===== src/rtl/id_stage.sv =====
// id_stage: instruction decode with busy scoreboard, RAW/WAW stall and one-entry output register
// Optional feature macro ID_ILLEGAL_TRAP_EN: opcode 11x is accepted but dropped and sets sticky illegal_op;
// otherwise 11x decodes as a NOP bundle and illegal_op stays 0.
// Ports: clk/reset (sync, active-high); fetch side in_valid/in_ready/in_instr/in_pc;
//        RF read RS/RT -> rf_rd1/rf_rd2; writeback mirror wb_we/wb_rd; flush;
//        execute side out_valid/out_ready and the out_* bundle; busy_vec scoreboard; illegal_op.
module id_stage #(
    parameter int DATA_W     = 16,
    parameter int REG_ADDR_W = 3,
    parameter int NUM_REGS   = 8
) (
    input  logic                  clk,
    input  logic                  reset,
    input  logic                  in_valid,
    output logic                  in_ready,
    input  logic [DATA_W-1:0]     in_instr,
    input  logic [DATA_W-1:0]     in_pc,
    output logic [REG_ADDR_W-1:0] RS,
    output logic [REG_ADDR_W-1:0] RT,
    input  logic [DATA_W-1:0]     rf_rd1,
    input  logic [DATA_W-1:0]     rf_rd2,
    input  logic                  wb_we,
    input  logic [REG_ADDR_W-1:0] wb_rd,
    input  logic                  flush,
    output logic                  out_valid,
    input  logic                  out_ready,
    output logic [3:0]            out_alu_op,
    output logic                  out_reg_we,
    output logic                  out_mem_rd,
    output logic                  out_mem_wr,
    output logic                  out_branch,
    output logic                  out_jump,
    output logic [REG_ADDR_W-1:0] out_rd,
    output logic [DATA_W-1:0]     out_a,
    output logic [DATA_W-1:0]     out_b,
    output logic [DATA_W-1:0]     out_imm,
    output logic [DATA_W-1:0]     out_pc,
    output logic [NUM_REGS-1:0]   busy_vec,
    output logic                  illegal_op
);
`ifdef ID_ILLEGAL_TRAP_EN
    localparam bit TRAP = 1'b1;
`else
    localparam bit TRAP = 1'b0;
`endif
    logic [2:0]            op;
    logic                  is_r, is_addi, is_lw, is_sw, is_beq, is_j, is_ill;
    logic [REG_ADDR_W-1:0] dest;
    logic                  wr, use_rs, use_rt, hazard, accept;
    logic [NUM_REGS-1:0]   wb_mask, pend, busy_q, busy_d;
    logic [DATA_W-1:0]     imm;
    logic [3:0]            alu;
    logic                  valid_q, valid_d, ill_q, ill_d;
    logic [3:0]            alu_q;
    logic                  we_q, mr_q, mw_q, br_q, j_q;
    logic [REG_ADDR_W-1:0] rd_q;
    logic [DATA_W-1:0]     a_q, b_q, imm_q, pc_q;

    assign op      = in_instr[15:13];
    assign is_r    = op == 3'b000;
    assign is_addi = op == 3'b001;
    assign is_lw   = op == 3'b010;
    assign is_sw   = op == 3'b011;
    assign is_beq  = op == 3'b100;
    assign is_j    = op == 3'b101;
    assign is_ill  = op[2:1] == 2'b11;
    assign RS      = in_instr[12:10];
    assign RT      = in_instr[9:7];
    assign dest    = is_r ? in_instr[6:4] : in_instr[9:7];
    // r0 is hardwired zero: writes to it are dropped and never tracked
    assign wr      = (is_r || is_addi || is_lw) && dest != '0;
    assign use_rs  = !(is_j || is_ill);
    assign use_rt  = is_r || is_sw || is_beq;
    // RF writes on the falling edge, so a same-cycle writeback already satisfies a source read
    assign wb_mask = wb_we ? NUM_REGS'(1) << wb_rd : '0;
    assign pend    = busy_q & ~wb_mask & ~NUM_REGS'(1);
    assign hazard  = (use_rs && pend[RS]) || (use_rt && pend[RT]) || (wr && busy_q[dest]);
    assign in_ready = !reset && !flush && !hazard && (!valid_q || out_ready);
    assign accept  = in_valid && in_ready;
    assign alu     = is_r ? in_instr[3:0] : is_beq ? 4'b0001 : 4'b0000;
    assign imm     = is_j ? {{(DATA_W-13){1'b0}}, in_instr[12:0]} :
                     (is_addi || is_lw || is_sw || is_beq) ? {{(DATA_W-7){in_instr[6]}}, in_instr[6:0]} : '0;

    always_comb begin
        busy_d = busy_q & ~wb_mask;
        if (flush && valid_q && we_q) busy_d[rd_q] = 1'b0;
        if (accept && wr) busy_d[dest] = 1'b1;
        valid_d = flush ? 1'b0 : accept ? !(TRAP && is_ill) : valid_q && !out_ready;
        ill_d   = ill_q || (TRAP && accept && is_ill);
    end

    always_ff @(posedge clk) begin
        if (reset) begin
            valid_q <= 1'b0;
            busy_q  <= '0;
            ill_q   <= 1'b0;
            alu_q   <= '0;
            we_q    <= 1'b0;
            mr_q    <= 1'b0;
            mw_q    <= 1'b0;
            br_q    <= 1'b0;
            j_q     <= 1'b0;
            rd_q    <= '0;
            a_q     <= '0;
            b_q     <= '0;
            imm_q   <= '0;
            pc_q    <= '0;
        end else begin
            valid_q <= valid_d;
            busy_q  <= busy_d;
            ill_q   <= ill_d;
            if (accept) begin
                alu_q <= alu;
                we_q  <= wr;
                mr_q  <= is_lw;
                mw_q  <= is_sw;
                br_q  <= is_beq;
                j_q   <= is_j;
                rd_q  <= wr ? dest : '0;
                a_q   <= rf_rd1;
                b_q   <= rf_rd2;
                imm_q <= imm;
                pc_q  <= in_pc;
            end
        end
    end

    assign out_valid  = valid_q;
    assign out_alu_op = alu_q;
    assign out_reg_we = we_q;
    assign out_mem_rd = mr_q;
    assign out_mem_wr = mw_q;
    assign out_branch = br_q;
    assign out_jump   = j_q;
    assign out_rd     = rd_q;
    assign out_a      = a_q;
    assign out_b      = b_q;
    assign out_imm    = imm_q;
    assign out_pc     = pc_q;
    assign busy_vec   = busy_q;
    assign illegal_op = ill_q;
endmodule


===== config.mk =====
export PLATFORM = asap7
export DESIGN_NAME = id_stage
export DESIGN_NICKNAME = d
export VERILOG_FILES = /design/src/rtl/id_stage.sv
export SDC_FILE = /design/constraint.sdc
export NUM_CORES = 1
export LEC_CHECK = 0
export BUFFER_PORTS_ARGS = -buffer_cell BUFx2_ASAP7_75t_R
export CORE_ASPECT_RATIO = 0.8
export CORE_MARGIN = 2
export CORE_UTILIZATION = 40
export CORNER = BC
export CTS_CLUSTER_DIAMETER = 40
export DETAILED_ROUTE_END_ITERATION = 10
export HOLD_SLACK_MARGIN = 6.0
export PLACE_DENSITY = 0.65
export SYNTH_ARGS = -nofsm -noshare
export SYNTH_HDL_FRONTEND = slang
export SYNTH_SLANG_ARGS = --single-unit

===== constraint.sdc =====
# times in ps, capacitances in fF
create_clock -name clk -period 400 [get_ports clk]
set_input_delay 40 -clock clk [delete_from_list [all_inputs] [get_ports clk]]
set_output_delay 40 -clock clk [all_outputs]
set_load 2 [all_outputs]

==> run summary, run 1 <==
Status -> finished clean
Internal power -> 0.0005552 W
RSZ-0062 raised after global routing -> false
Final worst slack -> 91.86 ps
Sequential Power Share -> 0.446
Sequential area share after synthesis -> 0.3714
Hold_sp -> in_instr[3]
Most frequent cells in the layout -> BUFx2 (164), INVx1 (106), DFFHQNx1 (83)
Clk_skew -> 4.385 ps
# fillers -> 835
Post-CTS Setup Inserts -> 0
CTS tree -> done
Required time of the critical path -> 360 ps
Pre-CTS WS -> 69.39 ps
P_sw -> 0.0002034 W
Area contributors post-synth -> DFFHQNx1 (37%), OR3x1 (10%), OA211x2 (9.1%), INVx1 (7.1%), AOI21x1 (3.8%)
Post-CTS sizing -> 0
Mapped Nets -> 610
Syn-to-layout area delta -> 19.85%
CTS max path bufs -> 2
Compound-gate portion of the synthesized area -> 0.2602
Worst R2R Start -> out_valid$_SDFF_PP0_
Clock sinks -> 83
Die area -> 281.6 um^2
Critical path cell sequence -> BUFx2, OR3x1, AND3x1, OR5x1, AO31x2, AO21x2, AND2x2, BUFx2
Critical Path AT -> 268 ps
Fin Setup TNS -> 0 ps
Leak pwr -> 49.41 nW
1st-iter DRT viols -> 169
Placed Instances -> 736
Reg2Reg Depth -> 7
Post-layout net count -> 738
Mean Syn Cell Area -> 0.1213 um^2
Least-Margin Pin Slew -> 148.1 ps
Final setup vio count -> 0
Reg-to-Reg End -> out_pc[1]$_SDFFE_PP0P_
M2 Usage GRT -> 0.1639
Global-route wire length before repair -> 2.702 mm
Clock network fraction of design power -> 0.377
Critical path depth -> 8
Final period utilization -> 0.7704
Clock Latency Late Sink -> 50 ps
Total CTS buffers -> 9
Diode count -> 0
GRT Util Overall -> 0.07452
DRT antenna net count -> 0
Grt M4 use -> 0.04531
Residual DRC count -> 0
Num rows -> 41
Most used routing layer -> M2
H-tree Lvls -> 3
Util after Layout -> 0.4967
Synth area leader -> DFFHQNx1
Mapped Area -> 65.16 um^2
Sw Ratio -> 0.2681
Port Buffers -> 164
Largest family of logic cells by synthesized area -> compound AO/OA/AOI/OAI gates
CTS Hold Bufs -> 0
GRT Residual Overflow -> 0
Detailed Place HPWL -> 1.368 mm
Worst hold stages -> 4
Worst setup SP type -> input port
Clock slew at reported path FFs -> 22 ps
Starting Density -> 0.4144
Core area -> 157.2 um^2
Relative slew margins -> 0.5373
Final min period -> 308.1 ps
Cell Pwr Density -> 9715 nW/um^2
Worst VDD drop -> 3.333 mV
Comb pwr share -> 0.177
Vias -> 5,530
Adder-cell share of the synthesized area -> 0
Post-route insts no fill -> 752
Vias/cell -> 7.354
CP Class -> in2out
Synth Warn # -> 1
Max FO, Critical Path -> 22
Critical Path Slowest Stage Cell -> OR3x1
Critical Path End Type -> output port
WL per Instance -> 2.403 um
Largest net degree at the start of global routing -> 75
Worst path buffer plus inverter count -> 2
Crit-path max cell delay -> 48 ps
Max Cap Violations -> 0
Slew Limit Fails -> 0
Die H -> 15.42 um
Worst hold slack -> 12.30 ps
Post-synthesis simple-gate area fraction -> 0.2217
Clock root buffer master -> BUFx4
Die X -> 18.27 um
Xor/xnor cell area share of the yosys netlist -> 0
Peak Freq -> 3245 MHz
Routability Congestion -> 0.5642
CP delay by family, top -> simple AND/OR/NAND/NOR gates
Vias in the first global route -> 4,892
DRT Pass-1 Iters -> 4
Share of layout cells above drive strength 1 -> 0.4164
Global routing usage on M3 -> 0.1276
Worst hold endpoint -> out_alu_op[3]$_SDFFE_PP0P_
Final Hold Vio Count -> 0
Worst Hold Class -> in2reg
FF-to-FF setup slack -> 110 ps
#FFs+latches synth -> 83
Cell variety after synth -> 35
Crit path top cell by count -> BUFx2
Commonest non-fill, non-tap cell in the layout -> BUFx2
IO Pins -> 166
Post-Route WL -> 1.807 mm
Top-area cell type share of the netlist area -> 0.3714
Post-synthesis cell count -> 537
[cell usage after synthesis]
| cell type | n |
|---|---|
| BUFx2 | 28 |
| AND2x2 | 7 |
| OR4x1 | 15 |
| OA211x2 | 51 |
| OAI22x1 | 1 |
| AOI21x1 | 21 |
| BUFx6f | 11 |
| AND2x4 | 1 |
| INVx1 | 106 |
| OR3x1 | 75 |
| NOR2x1 | 6 |
| OA31x2 | 11 |
| AO221x1 | 3 |
| OAI21x1 | 1 |
| AOI221x1 | 1 |
| AND3x1 | 21 |
| NOR3x1 | 1 |
| AO31x2 | 2 |
| AOI22x1 | 1 |
| BUFx3 | 14 |
| AO21x2 | 2 |
| OR2x2 | 3 |
| OA22x2 | 1 |
| DFFHQNx1 | 83 |
| AO22x1 | 2 |
| NOR3x2 | 1 |
| TIELOx1 | 1 |
| AOI211x1 | 1 |
| AND4x1 | 11 |
| AO32x1 | 4 |
| AO33x2 | 1 |
| NAND2x1 | 12 |
| OA21x2 | 12 |
| OR5x1 | 3 |
| AO21x1 | 23 |
[final cells by class]
class	count	area, um^2	area share
inverter	106	4.636	0.05937
clock buffer	13	2.260	0.02894
sequential	83	24.20	0.3099
clock inverter	3	0.5395	0.006908
timing repair buffer	170	12.60	0.1613
multi-input combinational	294	31.42	0.4024
tie	1	0.04374	0.0005601
tap	82	2.391	0.03062
[power by group through the flow]
stage | Combinational (W) | Sequential, W | Clock (W)
6_report | 0.000135 | 0.000338 | 0.000286
5_1_grt | 0.000141 | 0.000339 | 0.000299
4_1_cts | 0.000135 | 0.000338 | 0.000288
3_5_place_dp | 0.000135 | 0.000351 | 0
3_3_place_gp | 0.000134 | 0.000351 | 0
2_1_floorplan | 0.0000968 | 0.000350 | 0
[kinds of logic (layout without fill, tap and decap cells)]
kind of cell           Yosys count  after routing
AND/OR/NAND/NOR                156            156
AO/OA/AOI/OAI                  138            138
other                            1              1
flip-flops                      83             83
buffers and inverters          159            292
[registers in the layout (all words and copies together), names as in the netlist]
signal / flops
out_pc: 16
out_jump: 1
out_reg_we: 1
busy_vec: 8
out_imm: 14
out_mem_wr: 1
out_valid: 1
out_mem_rd: 1
out_alu_op: 4
out_b: 16
out_branch: 1
out_rd: 3
out_a: 16
[layer usage]
layer  wire length (um)  vias up
M1                    -     2094
M2                  699     2921
M3                  748      406
M4                  245      107
M5                  112        2
M6                    0        0
M7                    0        -
[how the worst max path moves through the flow]
stage               slack, ps                      to         start
global route               85                in_ready  in_instr[15]
CTS                        94                in_ready  in_instr[15]
floorplan                 128                in_ready  in_instr[14]
global placement           74  busy_vec[5]$_SDFF_PP0_  in_instr[15]
detailed placement         69  busy_vec[5]$_SDFF_PP0_  in_instr[15]
finish                     92                in_ready  in_instr[15]
[worst min-delay path, delay by kind of cell]
family,cells,cell delay (ps)
buffers and inverters,2,17
AOI/OAI and AO/OA,1,7
and+or+nand+nor,1,11
[metrics by stage]
step                      total power [W]  cell area (um^2)
final                           0.0007587             78.09
after global routing            0.0007787             78.09
after detailed placement        0.0004857             75.29
after CTS                       0.0007615             78.09
after floorplan                 0.0004471             65.16
after global placement          0.0004847             75.29
No activity file was read; power rests on OpenSTA's default activity.
==> run 2: changes to the inputs <==
==> constraint.sdc (replaced) <==
# times in ps, capacitances in fF
create_clock -name clk -period 300 [get_ports clk]
set_input_delay 30 -clock clk [delete_from_list [all_inputs] [get_ports clk]]
set_output_delay 30 -clock clk [all_outputs]
set_load 2 [all_outputs]
==> run 2 against run 1 <==
- die area unchanged
- total power grew 26%
- register-to-register slack got worse by 100 ps
- non-clock buffer count is 10 higher
- core utilization rose by 0.34 points
- cell count up 1.3%
- clock skew down 0.51 ps
- cell area up 0.69%
- critical endpoint is now out_pc[8]$_SDFFE_PP0P_
- critical path depth decreased by 1
- flip-flop and latch count is the same
==> run summary, run 2 (synthesis gave the netlist of run 1 again) <==
Residual DRC count -> 0
Worst VDD drop -> 6.341 mV
Die X -> 18.27 um
Clock Latency Late Sink -> 50 ps
Worst path buffer plus inverter count -> 0
Critical Path Slowest Stage Cell -> DFFHQNx1
Post-Route WL -> 1.814 mm
Die H -> 15.42 um
Worst Hold Class -> in2reg
Slew Limit Fails -> 0
Max Cap Violations -> 0
Required time of the critical path -> 341 ps
Crit-path max cell delay -> 46 ps
Final Hold Vio Count -> 0
DRT Pass-1 Iters -> 4
Vias in the first global route -> 4,922
Relative slew margins -> 0.6303
Final min period -> 289.9 ps
CP Class -> reg2reg
Commonest non-fill, non-tap cell in the layout -> BUFx2
Max FO, Critical Path -> 54
Worst Setup EP -> out_pc[8]$_SDFFE_PP0P_
Most frequent cells in the layout -> BUFx2 (168), INVx1 (106), DFFHQNx1 (83)
Vias -> 5,464
Port Buffers -> 164
Critical path depth -> 7
Post-CTS sizing -> 0
Total CTS buffers -> 9
CTS max path bufs -> 2
Post-CTS Setup Inserts -> 0
Post-layout net count -> 748
Critical Path Source -> out_valid$_SDFF_PP0_
Peak Freq -> 3450 MHz
Worst setup SP type -> flop
Detailed Place HPWL -> 1.404 mm
Clock slew at reported path FFs -> 20 ps
Vias/cell -> 7.171
Cell Pwr Density -> 12,180 nW/um^2
Diode count -> 0
GRT Util Overall -> 0.07550
Die area -> 281.6 um^2
Global-route wire length before repair -> 2.745 mm
# fillers -> 848
Reg2Reg Depth -> 7
Num rows -> 41
Status -> finished clean
Starting Density -> 0.4144
Least-Margin Pin Slew -> 118.3 ps
Final setup vio count -> 0
Clock sinks -> 83
Routability Congestion -> 0.5878
Share of layout cells above drive strength 1 -> 0.4250
CTS tree -> done
Final worst slack -> 10.12 ps
Critical Path AT -> 330 ps
WL per Instance -> 2.381 um
CP delay by family, top -> simple AND/OR/NAND/NOR gates
H-tree Lvls -> 3
Largest net degree at the start of global routing -> 55
1st-iter DRT viols -> 103
Critical path cell sequence -> NOR2x1, OR3x1, OR2x2, OR4x1, AOI221x1, AND2x4, OA211x2
Core area -> 157.2 um^2
FF-to-FF setup slack -> 10 ps
RSZ-0062 raised after global routing -> false
DRT antenna net count -> 0
IO Pins -> 166
Leak pwr -> 50.03 nW
Reg-to-Reg End -> out_pc[8]$_SDFFE_PP0P_
Worst R2R Start -> out_valid$_SDFF_PP0_
Clock root buffer master -> BUFx4
Critical Path End Type -> flop
GRT Residual Overflow -> 0
Syn-to-layout area delta -> 20.68%
Final period utilization -> 0.9663
CTS Hold Bufs -> 4
Clk_skew -> 3.878 ps
Pre-CTS WS -> 20.31 ps
Fin Setup TNS -> 0 ps
run 2: cell count changes in the layout (fill, tap and decap cells not counted), sizes merged:
cell	delta
BUF	+9
INV	+1
run 2: per-layer routing:
layer / routed length [um] / global-route usage
M7: 0 / 0
M6: 0 / 0
M5: 107 / 0.02859
M4: 224 / 0.03905
M3: 762 / 0.1336
M2: 720 / 0.1703
run 2: power by group:
part / total [W] / leakage, nW / switching, W / internal [W]
Clock: 0.000324 / 1.81 / 0.000166 / 0.000158
Sequential: 0.000451 / 13.6 / 0.00000662 / 0.000444
Combinational: 0.000183 / 34.6 / 0.0000984 / 0.0000847
Total: 0.000958 / 50.0 / 0.000271 / 0.000687
run 2: final cells by class:
| cell class | count | area, um^2 | area share |
|---|---|---|---|
| Tie cell | 1 | 0.04374 | 0.0005563 |
| Clock buffer | 12 | 1.706 | 0.02169 |
| Multi-Input combinational cell | 294 | 31.42 | 0.3996 |
| Sequential cell | 83 | 24.20 | 0.3078 |
| Clock inverter | 4 | 0.6415 | 0.008159 |
| Tap cell | 82 | 2.391 | 0.03041 |
| Inverter | 106 | 4.636 | 0.05897 |
| Timing Repair Buffer | 180 | 13.59 | 0.1728 |
run 2: worst min-delay path by stage:
| stage | from | end | slack (ps) | cells after the start |
|---|---|---|---|---|
| floorplan | in_instr[0] | out_alu_op[0]$_SDFFE_PP0P_ | 39 | 2 |
| global placement | out_imm[3]$_SDFFE_PP0P_ | out_imm[3]$_SDFFE_PP0P_ | 46 | 2 |
| detailed placement | out_imm[6]$_SDFFE_PP0P_ | out_imm[6]$_SDFFE_PP0P_ | 46 | 2 |
| CTS | out_ready | out_valid$_SDFF_PP0_ | 6 | 3 |
| global route | in_instr[5] | out_imm[5]$_SDFFE_PP0P_ | 6 | 4 |
| finish | out_ready | out_valid$_SDFF_PP0_ | 8 | 3 |
run 2: through the flow:
step,hold WS [ps],power [W],util,area [um^2],std cells
final,8.398,0.0009578,0.5001,78.63,762
after global routing,6.176,0.0009836,0.5001,78.63,762
after CTS,6.002,0.0009640,0.5001,78.63,762
after detailed placement,45.70,0.0006499,0.4834,75.99,742
after global placement,45.66,0.0006484,0.4834,75.99,742
after floorplan,39.21,0.0005962,-,65.16,537
run 2: tightest hold or removal path, stage by stage:
cell and delay [ps]:
BUFx2 10, NOR2x1 7, OA211x2 22
==> run 3: changes to the inputs <==
--- a/config.mk
+++ b/config.mk
@@ -5,15 +5,16 @@
 export SDC_FILE = /design/constraint.sdc
 export NUM_CORES = 1
 export LEC_CHECK = 0
+export ABC_AREA = 1
 export BUFFER_PORTS_ARGS = -buffer_cell BUFx2_ASAP7_75t_R
 export CORE_ASPECT_RATIO = 0.8
-export CORE_MARGIN = 2
 export CORE_UTILIZATION = 40
 export CORNER = BC
 export CTS_CLUSTER_DIAMETER = 40
 export DETAILED_ROUTE_END_ITERATION = 10
 export HOLD_SLACK_MARGIN = 6.0
 export PLACE_DENSITY = 0.65
+export SKIP_LAST_GASP = 1
 export SYNTH_ARGS = -nofsm -noshare
 export SYNTH_HDL_FRONTEND = slang
 export SYNTH_SLANG_ARGS = --single-unit
==> run 3 against run 2 <==
- synthesized cell count decreased by 0.19%
- clock power decreased by 21%
- wire length decreased by 16%
- flip-flop and latch count unchanged
- hold slack improved by 0.88 ps
- sequential power about the same
- via count decreased by 0.86%
==> run summary, run 3 <==
Final Hold Vio Count -> 0
Slew Limit Fails -> 0
Clock root buffer master -> BUFx4
Worst path buffer plus inverter count -> 4
Worst setup SP type -> input port
Synth area leader -> DFFHQNx1
Adder-cell share of the synthesized area -> 0
Sequential area share after synthesis -> 0.3650
Die area -> 221.6 um^2
CP Class -> in2reg
GRT Residual Overflow -> 0
Largest family of logic cells by synthesized area -> compound AO/OA/AOI/OAI gates
M2 Wirelength -> 593 um
Post-Route WL -> 1.527 mm
Final setup vio count -> 0
Peak Freq -> 3549 MHz
Max Cap Violations -> 0
Required time of the critical path -> 340 ps
#FFs+latches synth -> 83
Compound-gate portion of the synthesized area -> 0.3470
Die X -> 16.40 um
DRT Pass-1 Iters -> 3
Fin Setup TNS -> 0 ps
Largest net degree at the start of global routing -> 55
CP delay by family, top -> simple AND/OR/NAND/NOR gates
CTS tree -> done
Post-synth top cells -> INVx1 (113), AOI21x1 (88), DFFHQNx1 (83), OAI21x1 (72), NAND2x1 (40)
Final period utilization -> 0.9393
Post-CTS sizing -> 0
Relative slew margins -> 0.6944
Vias in the first global route -> 5,152
Final worst slack -> 18.22 ps
Detailed Place HPWL -> 1.165 mm
WL per Instance -> 1.739 um
Mean Syn Cell Area -> 0.1237 um^2
Cell Pwr Density -> 10,660 nW/um^2
Clock slew at reported path FFs -> 19 ps
Placed Instances -> 763
Worst VDD drop -> 4.329 mV
Crit path top cell by count -> NOR2x2
RSZ-0062 raised after global routing -> false
Vias/cell -> 6.170
Core area -> 162.9 um^2
Count leader, synth -> INVx1
Post-synthesis cell count -> 536
Port Buffers -> 164
Xor/xnor cell area share of the yosys netlist -> 0
Share of layout cells above drive strength 1 -> 0.4181
GRT Util Overall -> 0.08516
Cell variety after synth -> 23
Post-synthesis simple-gate area fraction -> 0.1442
Top-area cell type share of the netlist area -> 0.3650
IO Pins -> 166
Comb pwr share -> 0.235
Final min period -> 281.8 ps
Synth Warn # -> 1
Diode count -> 0
Routability Congestion -> 0.5607
Starting Density -> 0.4071
Critical Path End Type -> flop
Sequential Power Share -> 0.489
H-tree Lvls -> 3
Sw Ratio -> 0.3052
Least-Margin Pin Slew -> 97.80 ps
Leak pwr -> 50.61 nW
1st-iter DRT viols -> 43
Residual DRC count -> 0
Max FO, Critical Path -> 54
Crit-path max cell delay -> 36 ps
Clock sinks -> 83
Commonest non-fill, non-tap cell in the layout -> BUFx2
Total CTS buffers -> 9
Clk_skew -> 3.213 ps
Mapped Area -> 66.31 um^2
Worst Hold Class -> in2reg
DRT antenna net count -> 0
Vias -> 5,417
Async SR Flop Fraction -> 0
Status -> finished clean
Post-route insts no fill -> 878
Most frequent cells in the layout -> BUFx2 (264), INVx1 (112), AOI21x1 (88)
Syn-to-layout area delta -> 31.53%
Clock network fraction of design power -> 0.277
CTS max path bufs -> 2
M3 wire length -> 667 um
Mapped Nets -> 609
Critical Path AT -> 321 ps
# fillers -> 845
Die H -> 13.52 um
Critical Path Slowest Stage Cell -> AO21x2
Post-layout net count -> 863
Primary FF master, synth -> DFFHQNx1
Critical path cell sequence -> BUFx2, BUFx2, NOR2x2, NAND2x2, NOR2x1, NOR2x1, INVx1, OAI21x1, AOI21x1, NOR2x2, NAND2x2, BUFx24, AO21x2, NOR2x2
Clock Latency Late Sink -> 49 ps
Num rows -> 42
Global-route wire length before repair -> 2.414 mm
Internal power -> 0.0006462 W
Detail Route M4 WL -> 180 um
Pre-CTS WS -> 3.130 ps
Area contributors post-synth -> DFFHQNx1 (36%), AOI21x1 (15%), OAI21x1 (13%), INVx1 (7.5%), NAND2x1 (5.3%)
P_sw -> 0.0002839 W
run 3: changes by cell type after synthesis, moves of 15 or more:
cell	delta
AOI21x1	+67
NAND2x1	+28
BUFx2	-15
OA211x2	-51
OAI21x1	+71
OR3x1	-75
OR4x1	-15
run 3: worst paths after layout:
check | from | end | slack [ps] | cells past startpoint
min reg2reg | out_pc[15]$_SDFFE_PP0P_ | out_pc[15]$_SDFFE_PP0P_ | 36 | 1
max | in_instr[13] | out_alu_op[1]$_SDFFE_PP0P_ | 18 | 14
max reg2reg | busy_vec[7]$_SDFF_PP0_ | out_pc[12]$_SDFFE_PP0P_ | 31 | 12
min | in_instr[3] | out_imm[3]$_SDFFE_PP0P_ | 9 | 4
run 3: power by group through the flow:
stage | clock network, W | registers (W) | logic, W
CTS | 0.000264 | 0.000455 | 0.000218
global placement | 0 | 0.000471 | 0.000189
floorplan | 0 | 0.000470 | 0.000135
finish | 0.000257 | 0.000454 | 0.000218
global route | 0.000275 | 0.000455 | 0.000229
detailed placement | 0 | 0.000471 | 0.000190
run 3: worst register-to-register path, stage delays in order, from the launching register on:
cell and delay [ps]:
DFFHQNx1 37, INVx1 18, OAI21x1 19, NAND2x1 14, AOI21x1 10, NAND2x1 11
AOI21x1 11, NAND2x1 19, NOR2x2 14, NAND2x2 22, BUFx24 31, OAI21x1 38
AOI21x1 12
run 3: per-layer routing:
metal | vias to the layer above | GRT usage | part of all wire
M7 | - | 0 | 0
M6 | 0 | 0 | 0
M5 | 0 | 0.03025 | 0.056
M4 | 97 | 0.03908 | 0.12
M3 | 322 | 0.1555 | 0.44
M2 | 2802 | 0.1943 | 0.39
M1 | 2196 | - | -
run 3: through the flow:
step | instance area [um^2] | power, W | hold slack [ps] | util
CTS | 87.00 | 0.0009365 | 6.115 | 0.5341
floorplan | 66.31 | 0.0006047 | 32.71 | -
global placement | 78.13 | 0.0006593 | 35.92 | 0.4797
detailed placement | 78.13 | 0.0006612 | 36.16 | 0.4797
finish | 87.22 | 0.0009301 | 9.276 | 0.5354
global route | 87.22 | 0.0009586 | 7.909 | 0.5354
run 3: cell type report:
type | instances | area [um^2] | area share
Tap cell | 84 | 2.449 | 0.02808
Multi-Input combinational cell | 302 | 32.57 | 0.3735
Clock buffer | 10 | 1.152 | 0.01321
Tie cell | 1 | 0.04374 | 0.0005015
Sequential cell | 83 | 24.20 | 0.2775
Timing Repair Buffer | 279 | 21.14 | 0.2424
Clock inverter | 5 | 0.6415 | 0.007355
Inverter | 114 | 5.016 | 0.05751
run 3: what timing repair did:
action                                  in CTS  in global routing
setup buffers                                0                  0
endpoints found under the hold margin       50                  3
hold buffers                                97                  3
endpoints found under the setup margin       0                  0
run 3: cells by family after synthesis:
family                 count (synthesis)
AOI/OAI and AO/OA                    206
DFF                                   83
other                                  1
and+or+nand+nor                       96
buffers and inverters                150
